--- src/rtl/apb_ucpd_tx_sched.sv ---
// apb_ucpd_tx_sched: UCPD transmit scheduler, arbitrates send/hard-reset requests and
// sequences the clock-generator controls through transition window, BMC and interframe gap.
// Optional transition-window watchdog with ERR state when UCPD_TX_WDOG_EN is defined.
module apb_ucpd_tx_sched #(
    parameter int WDOG_W = 12
) (
    input  logic       ic_clk,
    input  logic       ic_rst,
    input  logic       ucpd_en,
    input  logic       txsend_req,
    input  logic       txhrst_req,
    input  logic [1:0] txmode,
    input  logic       rx_busy,
    input  logic       transwin_en,
    input  logic       ifrgap_en,
    input  logic       hbit_clk_red,
    input  logic       tx_eop_cmplt,
    input  logic       tx_sop_rst_cmplt,
    output logic       transmit_en,
    output logic       bmc_en,
    output logic       wait_en,
    output logic       tx_start,
    output logic [1:0] tx_kind,
    output logic       tx_abort,
    output logic       txmsgsent,
    output logic       hrstsent,
    output logic       txmsgdisc,
    output logic       txmsgabt,
    output logic       tx_busy
);

`ifdef UCPD_TX_WDOG_EN
    typedef enum logic [2:0] {IDLE, START, BMC, GAP, ERR} state_t;
`else
    typedef enum logic [1:0] {IDLE, START, BMC, GAP} state_t;
`endif

    if (WDOG_W < 2) begin : g_wdog_w_chk
        $error("apb_ucpd_tx_sched: WDOG_W must be at least 2");
    end

    state_t     state, state_nx;
    logic       msg_pend, hrst_pend, msg_clr, hrst_clr;
    logic [1:0] msg_kind, kind_nx;
    logic       aborted, aborted_nx;
    logic       done;
    logic       start_nx, abort_nx, sent_nx, hsent_nx, disc_nx, abt_nx;

`ifdef UCPD_TX_WDOG_EN
    localparam logic [WDOG_W-1:0] WDOG_LAST = {{(WDOG_W-1){1'b1}}, 1'b0};
    logic [WDOG_W-1:0] wdog;

    // Watchdog counts START cycles and is zero everywhere else, so each START entry begins at zero
    always_ff @(posedge ic_clk or posedge ic_rst) begin
        if (ic_rst)
            wdog <= '0;
        else
            wdog <= (state == START) ? wdog + 1'b1 : '0;
    end
`endif

    // Next-state and next-pulse decode; completion is checked before the abort condition
    always_comb begin
        state_nx   = state;
        msg_clr    = 1'b0;
        hrst_clr   = 1'b0;
        kind_nx    = tx_kind;
        aborted_nx = aborted;
        start_nx   = 1'b0;
        abort_nx   = 1'b0;
        sent_nx    = 1'b0;
        hsent_nx   = 1'b0;
        disc_nx    = 1'b0;
        abt_nx     = 1'b0;
        done       = tx_kind[0] ? tx_sop_rst_cmplt : tx_eop_cmplt;
        if (!ucpd_en) begin
            state_nx = IDLE;
            abort_nx = (state == BMC);
        end else begin
            case (state)
                IDLE: begin
                    if (hrst_pend) begin
                        hrst_clr   = 1'b1;
                        kind_nx    = 2'd3;
                        aborted_nx = 1'b0;
                        state_nx   = START;
                    end else if (msg_pend) begin
                        msg_clr = 1'b1;
                        if (rx_busy) begin
                            disc_nx = 1'b1;
                        end else begin
                            kind_nx    = msg_kind;
                            aborted_nx = 1'b0;
                            state_nx   = START;
                        end
                    end
                end
                START: begin
                    if (transwin_en) begin
                        start_nx = 1'b1;
                        state_nx = BMC;
                    end
`ifdef UCPD_TX_WDOG_EN
                    else if (wdog == WDOG_LAST) begin
                        disc_nx  = 1'b1;
                        state_nx = ERR;
                    end
`endif
                end
                BMC: begin
                    if (done) begin
                        state_nx = GAP;
                    end else if (hrst_pend && tx_kind != 2'd3 && hbit_clk_red) begin
                        abort_nx   = 1'b1;
                        abt_nx     = 1'b1;
                        aborted_nx = 1'b1;
                        state_nx   = GAP;
                    end
                end
                GAP: begin
                    if (ifrgap_en) begin
                        state_nx = IDLE;
                        hsent_nx = (tx_kind == 2'd3);
                        sent_nx  = (tx_kind != 2'd3) && !aborted;
                    end
                end
`ifdef UCPD_TX_WDOG_EN
                ERR: state_nx = IDLE;
`endif
                default: state_nx = IDLE;
            endcase
        end
    end

    // Pending request flags; a request that finds its flag already set is dropped
    always_ff @(posedge ic_clk or posedge ic_rst) begin
        if (ic_rst) begin
            msg_pend  <= 1'b0;
            msg_kind  <= 2'd0;
            hrst_pend <= 1'b0;
        end else begin
            msg_pend  <= !ucpd_en ? 1'b0 : msg_pend ? !msg_clr : txsend_req;
            hrst_pend <= !ucpd_en ? 1'b0 : hrst_pend ? !hrst_clr : txhrst_req;
            if (ucpd_en && !msg_pend && txsend_req)
                msg_kind <= (txmode == 2'd3) ? 2'd0 : txmode;
        end
    end

    // State, frame kind and all registered outputs
    always_ff @(posedge ic_clk or posedge ic_rst) begin
        if (ic_rst) begin
            state       <= IDLE;
            tx_kind     <= 2'd0;
            aborted     <= 1'b0;
            transmit_en <= 1'b0;
            bmc_en      <= 1'b0;
            wait_en     <= 1'b0;
            tx_busy     <= 1'b0;
            tx_start    <= 1'b0;
            tx_abort    <= 1'b0;
            txmsgsent   <= 1'b0;
            hrstsent    <= 1'b0;
            txmsgdisc   <= 1'b0;
            txmsgabt    <= 1'b0;
        end else begin
            state       <= state_nx;
            tx_kind     <= kind_nx;
            aborted     <= aborted_nx;
            transmit_en <= (state_nx == START) || (state_nx == BMC) || (state_nx == GAP);
            bmc_en      <= (state_nx == BMC);
            wait_en     <= (state_nx == GAP);
            tx_busy     <= (state_nx != IDLE);
            tx_start    <= start_nx;
            tx_abort    <= abort_nx;
            txmsgsent   <= sent_nx;
            hrstsent    <= hsent_nx;
            txmsgdisc   <= disc_nx;
            txmsgabt    <= abt_nx;
        end
    end

endmodule

--- config.mk ---
export PLATFORM = asap7
export DESIGN_NAME = apb_ucpd_tx_sched
export DESIGN_NICKNAME = d
export VERILOG_FILES = /design/src/rtl/apb_ucpd_tx_sched.sv
export SDC_FILE = /design/constraint.sdc
export NUM_CORES = 1
export LEC_CHECK = 0
export CAP_MARGIN = 20
export CORE_MARGIN = 1
export CORE_UTILIZATION = 44
export CORNER = BC
export CTS_BUF_LIST = BUFx8_ASAP7_75t_R
export CTS_CLUSTER_SIZE = 8
export DETAILED_ROUTE_END_ITERATION = 8
export DONT_BUFFER_PORTS = 1
export GPL_TIMING_DRIVEN = 0
export PLACE_DENSITY_LB_ADDON = 0.3
export SLEW_MARGIN = 20
export SYNTH_ARGS = -nofsm -noshare
export SYNTH_HDL_FRONTEND = slang
export SYNTH_SLANG_ARGS = --single-unit
--- constraint.sdc ---
# times in ps, capacitances in fF
create_clock -name ic_clk -period 200 [get_ports ic_clk]
set_clock_uncertainty 15 [all_clocks]
set_input_delay 30 -clock ic_clk [delete_from_list [all_inputs] [get_ports ic_clk]]
set_output_delay 30 -clock ic_clk [all_outputs]
set_load 0.5 [all_outputs]
==> metrics, run 1 <==
Final Max Tran Viols 0; n_diodes 0; min-delay worst type input port to flop; Wirelength per Cell between 1 and 1.5 um; Synth area leaders DFFASRHQNx1, INVx1, AND3x1, OA211x2, OA21x2; WP data required 206 ps; CP Max Fanout 8; CTS H-tree depth 1; headroom to the max-slew limit approximately two thirds; warnings from Yosys 1; area of the multi-input gates approximately 4.8 sq um; Async S/R FF share, synth between 90% and 100%; Worst-Margin Slew between 100 and 150 ps; Clock Latency Late Sink approximately 34 ps; crit path launch state[0]; Fin Hold WS -0.0580 ps; TritonCTS clock tree built; outcome finished with violations; Vias/cell 5.34; die area between 50 and 60 sq um; total CTS buffers 3; CP startpoint kind flop; CTS max path bufs 2; Die Y 7.42 um; top-count cell post-synth INVx1; Hold Crit Endpoint bmc_en; PnR Total Power approximately 0.00038 W; Final Setup Violations 0; Peak supply drop roughly 11 mV; biggest regs msg_kind x2, state x2, tx_kind x2; Clock transition at path regs approximately 12 ps; detailed placer's ending HPWL 174 um; Post-Syn Area per Cell 0.144 sq um; FF/Latch Area between 6 and 7 sq um; commonest register cell after synthesis DFFASRHQNx1; final period utilization about nine tenths; Critical Path AT between 150 and 200 ps; worst r2r path cells 5; Die Wd ~7.4 um; DR WL M3 106 um; RR Endpoint transmit_en; failing checks hold timing; fmax roughly 5.6 GHz; crit path capture type flop; Rows 19; Worst R2R Setup Slack 21 ps; Ports 25; Root Driver BUFx8; GP Congestion 0.501; number of global-route vias before repair between 800 and 900; Starting Density between 40% and 50%; Final Hold Fails 1; GRT Total Usage roughly 4.9%; Core Area about 27 sq um; largest net degree at the start of global routing 19; Buffers on Ports 0; Yosys top cell by area DFFASRHQNx1; final setup TNS 0 ps; Final ANT Viol Nets 0; hold path depth 2; share of layout cells above drive strength 1 30.9%; Yosys top cell area share 52.8%; number of post-CTS setup repair buffers 0; unrepaired setup endpoints after global routing no; pwr dens 23,200 nW/um^2; WS Path Type flop to flop; Seq/Total Area, Yosys 52.8%; reg2reg start state[0]; final WL between 200 and 250 um; TritonRoute pass-1 iters 4; Sink Count 18; top post-synthesis cells by count INVx1, DFFASRHQNx1, AND3x1, OA211x2; LEAKAGE ~7.3 nW; Post-layout nets between 100 and 150; first-pass GRT wire length roughly 360 um; synthesized instance count 90; total gr overflow 0; post-layout util roughly three fifths; Area Growth Syn to Fin 26.5%; min-delay src tx_sop_rst_cmplt; fillcell total around 170; M2 Routed Length between 70 and 80 um; fin crit period 179 ps; distinct cell type count after synthesis 26; Synth Cell Area between 10 and 15 sq um; number of DRC markers in iteration 0 32; Vias 860; number of synthesized register bits 18; M4 Wirelength between 15 and 20 um; DRC 0; Max-Cap Viols 0
==> cells in the final DEF (no fill, tap or decap), drive strengths merged, types with 2 or more instances in the layout <==
cell       instances
AND2               4
AND3               8
AND4               2
AND5               2
AO21               2
AOI21              3
BUF               18
DFFASRHQN         18
INV               23
NAND2              3
NOR2               2
OA21               4
OA211              5
OR2                2
OR3                3
TIEHI             18
==> cells by family after synthesis <==
group	count (synthesis)	synth area share, %
and+or+nand+nor	28	20.4
buffers and inverters	25	9.82
other	1	0.339
DFF	18	52.8
AOI/OAI and AO/OA	18	16.6
==> metrics by stage <==
step | std cells | cell area [sq um] | worst slack [ps]
CTS | 161 | 16.3 | 22.1
global route | 161 | 16.3 | 17.0
finish | 161 | 16.3 | 21.3
detailed placement | 145 | 14.8 | 22.0
floorplan | 107 | 13.7 | 31.9
global placement | 145 | 14.8 | 23.7
==> layout make-up <==
type,count,area share (%)
flip-flops and latches,18,41.7
multi-input cells,46,29.3
inverters,23,6.78
well taps,38,6.78
repair buffers,12,5.35
tie cells,18,4.82
clock buffers,4,4.28
plain buffers,2,0.981
==> metal layers <==
metal	up-vias	share of wire [%]	global-route usage (%)
M6	0	0	0
M1	342	-	-
M2	460	34	9.50
M5	0	5.2	1.77
M4	13	9.0	2.25
M7	-	0	0
M3	45	50	10.2
==> power breakdown <==
part	leakage, nW	total [W]	switching [W]	internal (W)
combinational	4.73	0.000108	0.0000575	0.0000506
clock	0.609	0.000134	0.0000433	0.0000902
sequential	1.91	0.000138	0.0000203	0.000118
total	7.26	0.000380	0.000121	0.000259
==> repair_timing <==
action	in CTS	in global routing
hold buffers	12	0
gates resized for setup	0	0
endpoints found under the hold margin	29	0
setup endpoints to repair	0	0
==> worst max-delay path, stage by stage, from the launching register on <==
cell and delay, ps:
DFFASRHQNx1 64, INVx4 15, AND4x2 29, AOI21x1 14, INVx4 8, OA31x2 18
==> worst max-delay path by stage <==
stage | end | slack (ps) | depth (start not counted)
2_1_floorplan | transmit_en | 32 | 5
5_1_grt | transmit_en | 17 | 5
4_1_cts | transmit_en | 22 | 5
3_5_place_dp | transmit_en | 22 | 5
6_report | transmit_en | 21 | 5
3_3_place_gp | transmit_en | 24 | 5
No activity file was read; power rests on OpenSTA's default activity.
==> run 2, diff against run 1 <==
- MAX_ROUTING_LAYER: unset -> M5
- SETUP_SLACK_MARGIN: unset -> 20.0
==> run 2 against run 1 <==
Against the previous run:
- the run now ends clean
- core utilization is 0.64 points higher
- via count is 3.1% higher
- critical path depth is 1 lower
- highest routed layer unchanged
- first-iteration DRC count is 31% lower
- clock power hardly changed
- routed wire length is 1.9% higher
- total power is 1.3% higher
==> metrics, run 2 (same netlist as run 1, synthesis figures left out) <==
outcome finished, final reports clean; fin crit period approximately 170 ps; WP data required ~200 ps; Vias/cell 5.44; DRC 0; Clock transition at path regs ~11 ps; detailed placer's ending HPWL around 170 um; final setup TNS 0 ps; fmax a little under 6 GHz; CTS H-tree depth 1; final period utilization ~87%; worst path buffer plus inverter count 1; Worst-Margin Slew between 100 and 150 ps; LEAKAGE around 7.4 nW; CP top delay family flip-flops; min-delay worst type input port to flop; Core Area between 20 and 30 sq um; final instance area ~17 sq um; M4 Wirelength 18 um; share of layout cells above drive strength 1 between 30% and 40%; Final Max Tran Viols 0; first-pass GRT wire length about 360 um; highest-delay cell along the critical path DFFASRHQNx1; Ports 25; fin worst setup slack between 20 and 30 ps; Clock Latency Late Sink between 30 and 40 ps; commonest non-fill, non-tap cell in the layout INVx1; fillcell total 167; pwr dens 23,300 nW/um^2; Starting Density about 47%; biggest regs msg_kind x2, state x2, tx_kind x2; Vias approximately 900; WS Path Type flop to flop; die area approximately 55 sq um; Buffers on Ports 0; placed cell count between 100 and 150; Final Setup Violations 0; final cell count without fillers 163; worst slack at placement 22.0 ps; number of global-route vias before repair 877; CP Max Fanout 7; crit path capture type flop; most frequent cells in the layout INVx1, DFFASRHQNx1, TIEHIx1; number of DRC markers in iteration 0 22; Wirelength per Cell 1.31 um; Root Driver BUFx8; Post-layout nets 139; Sink Count 18; headroom to the max-slew limit roughly two thirds; DR WL M3 between 100 and 150 um; Die Wd between 7 and 8 um; n_diodes 0; Final ANT Viol Nets 0; CP startpoint kind flop; CP peak stage delay about 50 ps; Max-Cap Viols 0; TritonRoute pass-1 iters 2; GRT Total Usage under 10%; Placed Area 14.8 sq um; Peak supply drop ~11 mV; Rows 19; Die Y approximately 7.4 um; Area Growth Syn to Fin 27.9%; Critical Path AT 178 ps; M2 Routed Length 77 um; post-layout util 60.2%; Final Hold Fails 0; total gr overflow 0; CTS max path bufs 2; final WL around 210 um; unrepaired setup endpoints after global routing no; TritonCTS clock tree built; GP Congestion between 0.5 and 0.6; total CTS buffers 3; largest net degree at the start of global routing 19; crit path cell chain INVx1, OR4x1, NAND2x1, OA211x2
[run 2: cell count changes in the layout (fill, tap and decap cells not counted), sizes merged]
| cell | previous run | this run |
|---|---|---|
| BUF | 18 | 20 |
[run 2: timing repair]
action	4_1_cts	5_1_grt
hold endpoints to repair	29	0
hold buffers	12	0
gates resized for setup	0	0
setup buffers	0	2
endpoints found under the setup margin	0	2
[run 2: final timing paths]
path,start,to,slack [ps],cells past startpoint
min,txsend_req,msg_kind[0],0.6,2
max reg2reg,state[1],aborted,27,4
min reg2reg,msg_kind[0],msg_kind[0],23,1
max,state[1],aborted,27,4
min in group asynchronous,ic_rst,tx_start,6,2
max in group asynchronous,ic_rst,msg_kind[1],146,2
[run 2: worst reg2reg max path, stage by stage, from the launching register on]
cell and delay (ps):
DFFASRHQNx1 50, INVx1 23, OR4x1 34, NAND2x1 16
OA211x2 22
[run 2: layer usage]
| metal | part of all wire, % | global-route usage, % | vias to the layer above |
|---|---|---|---|
| M7 | 0 | - | - |
| M6 | 0 | - | 0 |
| M5 | 4.7 | 1.55 | 0 |
| M4 | 8.4 | 1.74 | 13 |
| M3 | 50 | 10.3 | 49 |
| M2 | 36 | 9.91 | 479 |
| M1 | - | - | 346 |
[run 2: cell type report]
cell class	instances	area [sq um]	area share, %
multi-input cells	46	4.78	28.9
inverters	23	1.11	6.71
clock buffers	4	0.700	4.24
tie cells	18	0.787	4.77
plain buffers	2	0.160	0.971
well taps	38	1.11	6.71
repair buffers	14	1.05	6.35
flip-flops and latches	18	6.82	41.3
[run 2: power by group]
group / leakage, nW / total [W] / internal [W] / switching, W
Combinational: 4.93 / 0.000115 / 0.0000543 / 0.0000606
Clock: 0.609 / 0.000133 / 0.0000902 / 0.0000430
Sequential: 1.91 / 0.000137 / 0.000118 / 0.0000189
[run 2: metrics by stage]
step / power [W] / hold slack [ps]
after global routing: 0.000397 / 0.124
final: 0.000385 / 0.586
after CTS: 0.000382 / 0.0754
after detailed placement: 0.000243 / 15.3
after floorplan: 0.000232 / 14.5
after global placement: 0.000241 / 15.4
==> run 3, diff against run 2 <==
- SLEW_MARGIN: 20 -> unset
- clock period: 200 -> 220 ps (I/O delays scaled with it)
==> run 3 against run 2 <==
Against the previous run:
- sequential power fell by 8%
- die area did not move
- core utilization fell by 0.64 points
- sequential share of layout area rose by 0.44 points
- combinational power fell by 14%
- critical path type unchanged
- flip-flop and latch count did not move
- maximum frequency fell by 3.1%
==> metrics, run 3 (same netlist as run 1, synthesis figures left out) <==
Fin Hold WS 3.56 ps; GRT Total Usage under 10%; TritonCTS clock tree built; placed cell count ~150; Internal Pwr Total between 0.0002 and 0.00025 W; Core Area between 20 and 30 sq um; Post-layout nets about 140; number of post-CTS setup repair buffers 0; total gr overflow 0; Sink Count 18; DRC 0; Final Max Tran Viols 0; post-layout util between 50% and 60%; reg2reg start state[0]; Die Wd approximately 7.4 um; Hold-fix buffers, CTS 12; clock power share a little over a third; share of layout cells above drive strength 1 between 30% and 40%; FF/Latch Area a little under 7 sq um; power share of the sequential group ~36%; min-delay src txsend_req; Clock Latency Late Sink about 33 ps; combinational power share 28.6%; Area Growth Syn to Fin 26.5%; Final ANT Viol Nets 0; Vias/cell ~5.4; commonest non-fill, non-tap cell in the layout INVx1; first-pass GRT wire length roughly 360 um; Starting Density a little under half; final setup TNS 0 ps; final WL approximately 210 um; worst r2r path cells 5; Worst R2R Setup Slack 41 ps; Buffers on Ports 0; fmax 5.60 GHz; switching share of power 32.0%; final period utilization around four fifths; area of the multi-input gates 4.78 sq um; fin crit period between 150 and 200 ps; biggest regs msg_kind x2, state x2, tx_kind x2; outcome finished, final reports clean; Clock transition at path regs about 11 ps; PnR Total Power roughly 0.00035 W; headroom to the max-slew limit 66.3%; CTS max path bufs 2; detailed placer's ending HPWL between 150 and 200 um; Critical Path AT ~180 ps; Worst-Margin Slew 108 ps; Root Driver BUFx8; crit path capture type flop; Rows 19; Max-Cap Viols 0; Final Setup Violations 0; Peak supply drop between 9 and 10 mV; crit path launch state[0]; Final Hold Fails 0; pwr dens 21,200 nW/um^2; min-delay worst type input port to flop; number of global-route vias before repair around 880; die area approximately 55 sq um; Hold Crit Endpoint msg_kind[0]; total CTS buffers 3; fillcell total 168; RR Endpoint transmit_en; WS Path Type flop to flop; LEAKAGE 7.26 nW; final cell count without fillers 161; largest net degree at the start of global routing 19; Vias 872; Ports 25; CTS H-tree depth 1; TritonRoute pass-1 iters 2; WP data required approximately 230 ps; most frequent cells in the layout INVx1, DFFASRHQNx1, TIEHIx1; Switch Pwr 0.000111 W; hold path depth 2; n_diodes 0; CP Max Fanout 8; Post-CTS Resized 0; CP startpoint kind flop; GP Congestion ~0.56; unrepaired setup endpoints after global routing no; Wirelength per Cell ~1.3 um; Die Y about 7.4 um; number of DRC markers in iteration 0 31
run 3: how the worst max path moves through the flow:
stage | end | slack, ps | depth (start not counted)
final | transmit_en | 41 | 5
after global routing | transmit_en | 37 | 5
after CTS | transmit_en | 42 | 5
after detailed placement | transmit_en | 42 | 5
after global placement | transmit_en | 44 | 5
after floorplan | transmit_en | 52 | 5
run 3: metal layers:
metal / up-vias / global-route usage [%] / routed length (um)
M7: - / - / 0
M6: 0 / - / 0
M5: 0 / 1.55 / 10
M4: 13 / 1.74 / 14
M3: 38 / 10.3 / 110
M2: 479 / 9.91 / 77
M1: 342 / - / -
run 3: through the flow:
step                      cell area [sq um]  worst slack (ps)
after floorplan                        13.7              51.9
after global placement                 14.8              43.6
after detailed placement               14.8              42.0
after CTS                              16.3              42.0
after global routing                   16.3              37.0
final                                  16.3              41.3
run 3: worst max-delay path, stage by stage (launching register included):
cell and delay (ps):
DFFASRHQNx1 64, INVx4 15, AND4x2 29, AOI21x1 14
INVx4 8, OA31x2 18
run 3: power groups by stage:
stage | Combinational (W) | Sequential (W) | Clock, W
after floorplan | 0.0000856 | 0.000126 | 0
after CTS | 0.0000987 | 0.000126 | 0.000122
after global placement | 0.0000923 | 0.000127 | 0
final | 0.0000988 | 0.000126 | 0.000121
after detailed placement | 0.0000935 | 0.000128 | 0
after global routing | 0.000103 | 0.000127 | 0.000127
run 3: final cells by class:
| type | count | area share, % |
|---|---|---|
| Tap cell | 38 | 6.78 |
| Multi-Input combinational cell | 46 | 29.3 |
| Clock buffer | 4 | 4.28 |
| Sequential cell | 18 | 41.7 |
| Tie cell | 18 | 4.82 |
| Timing Repair Buffer | 12 | 5.35 |
| Buffer | 2 | 0.981 |
| Inverter | 23 | 6.78 |
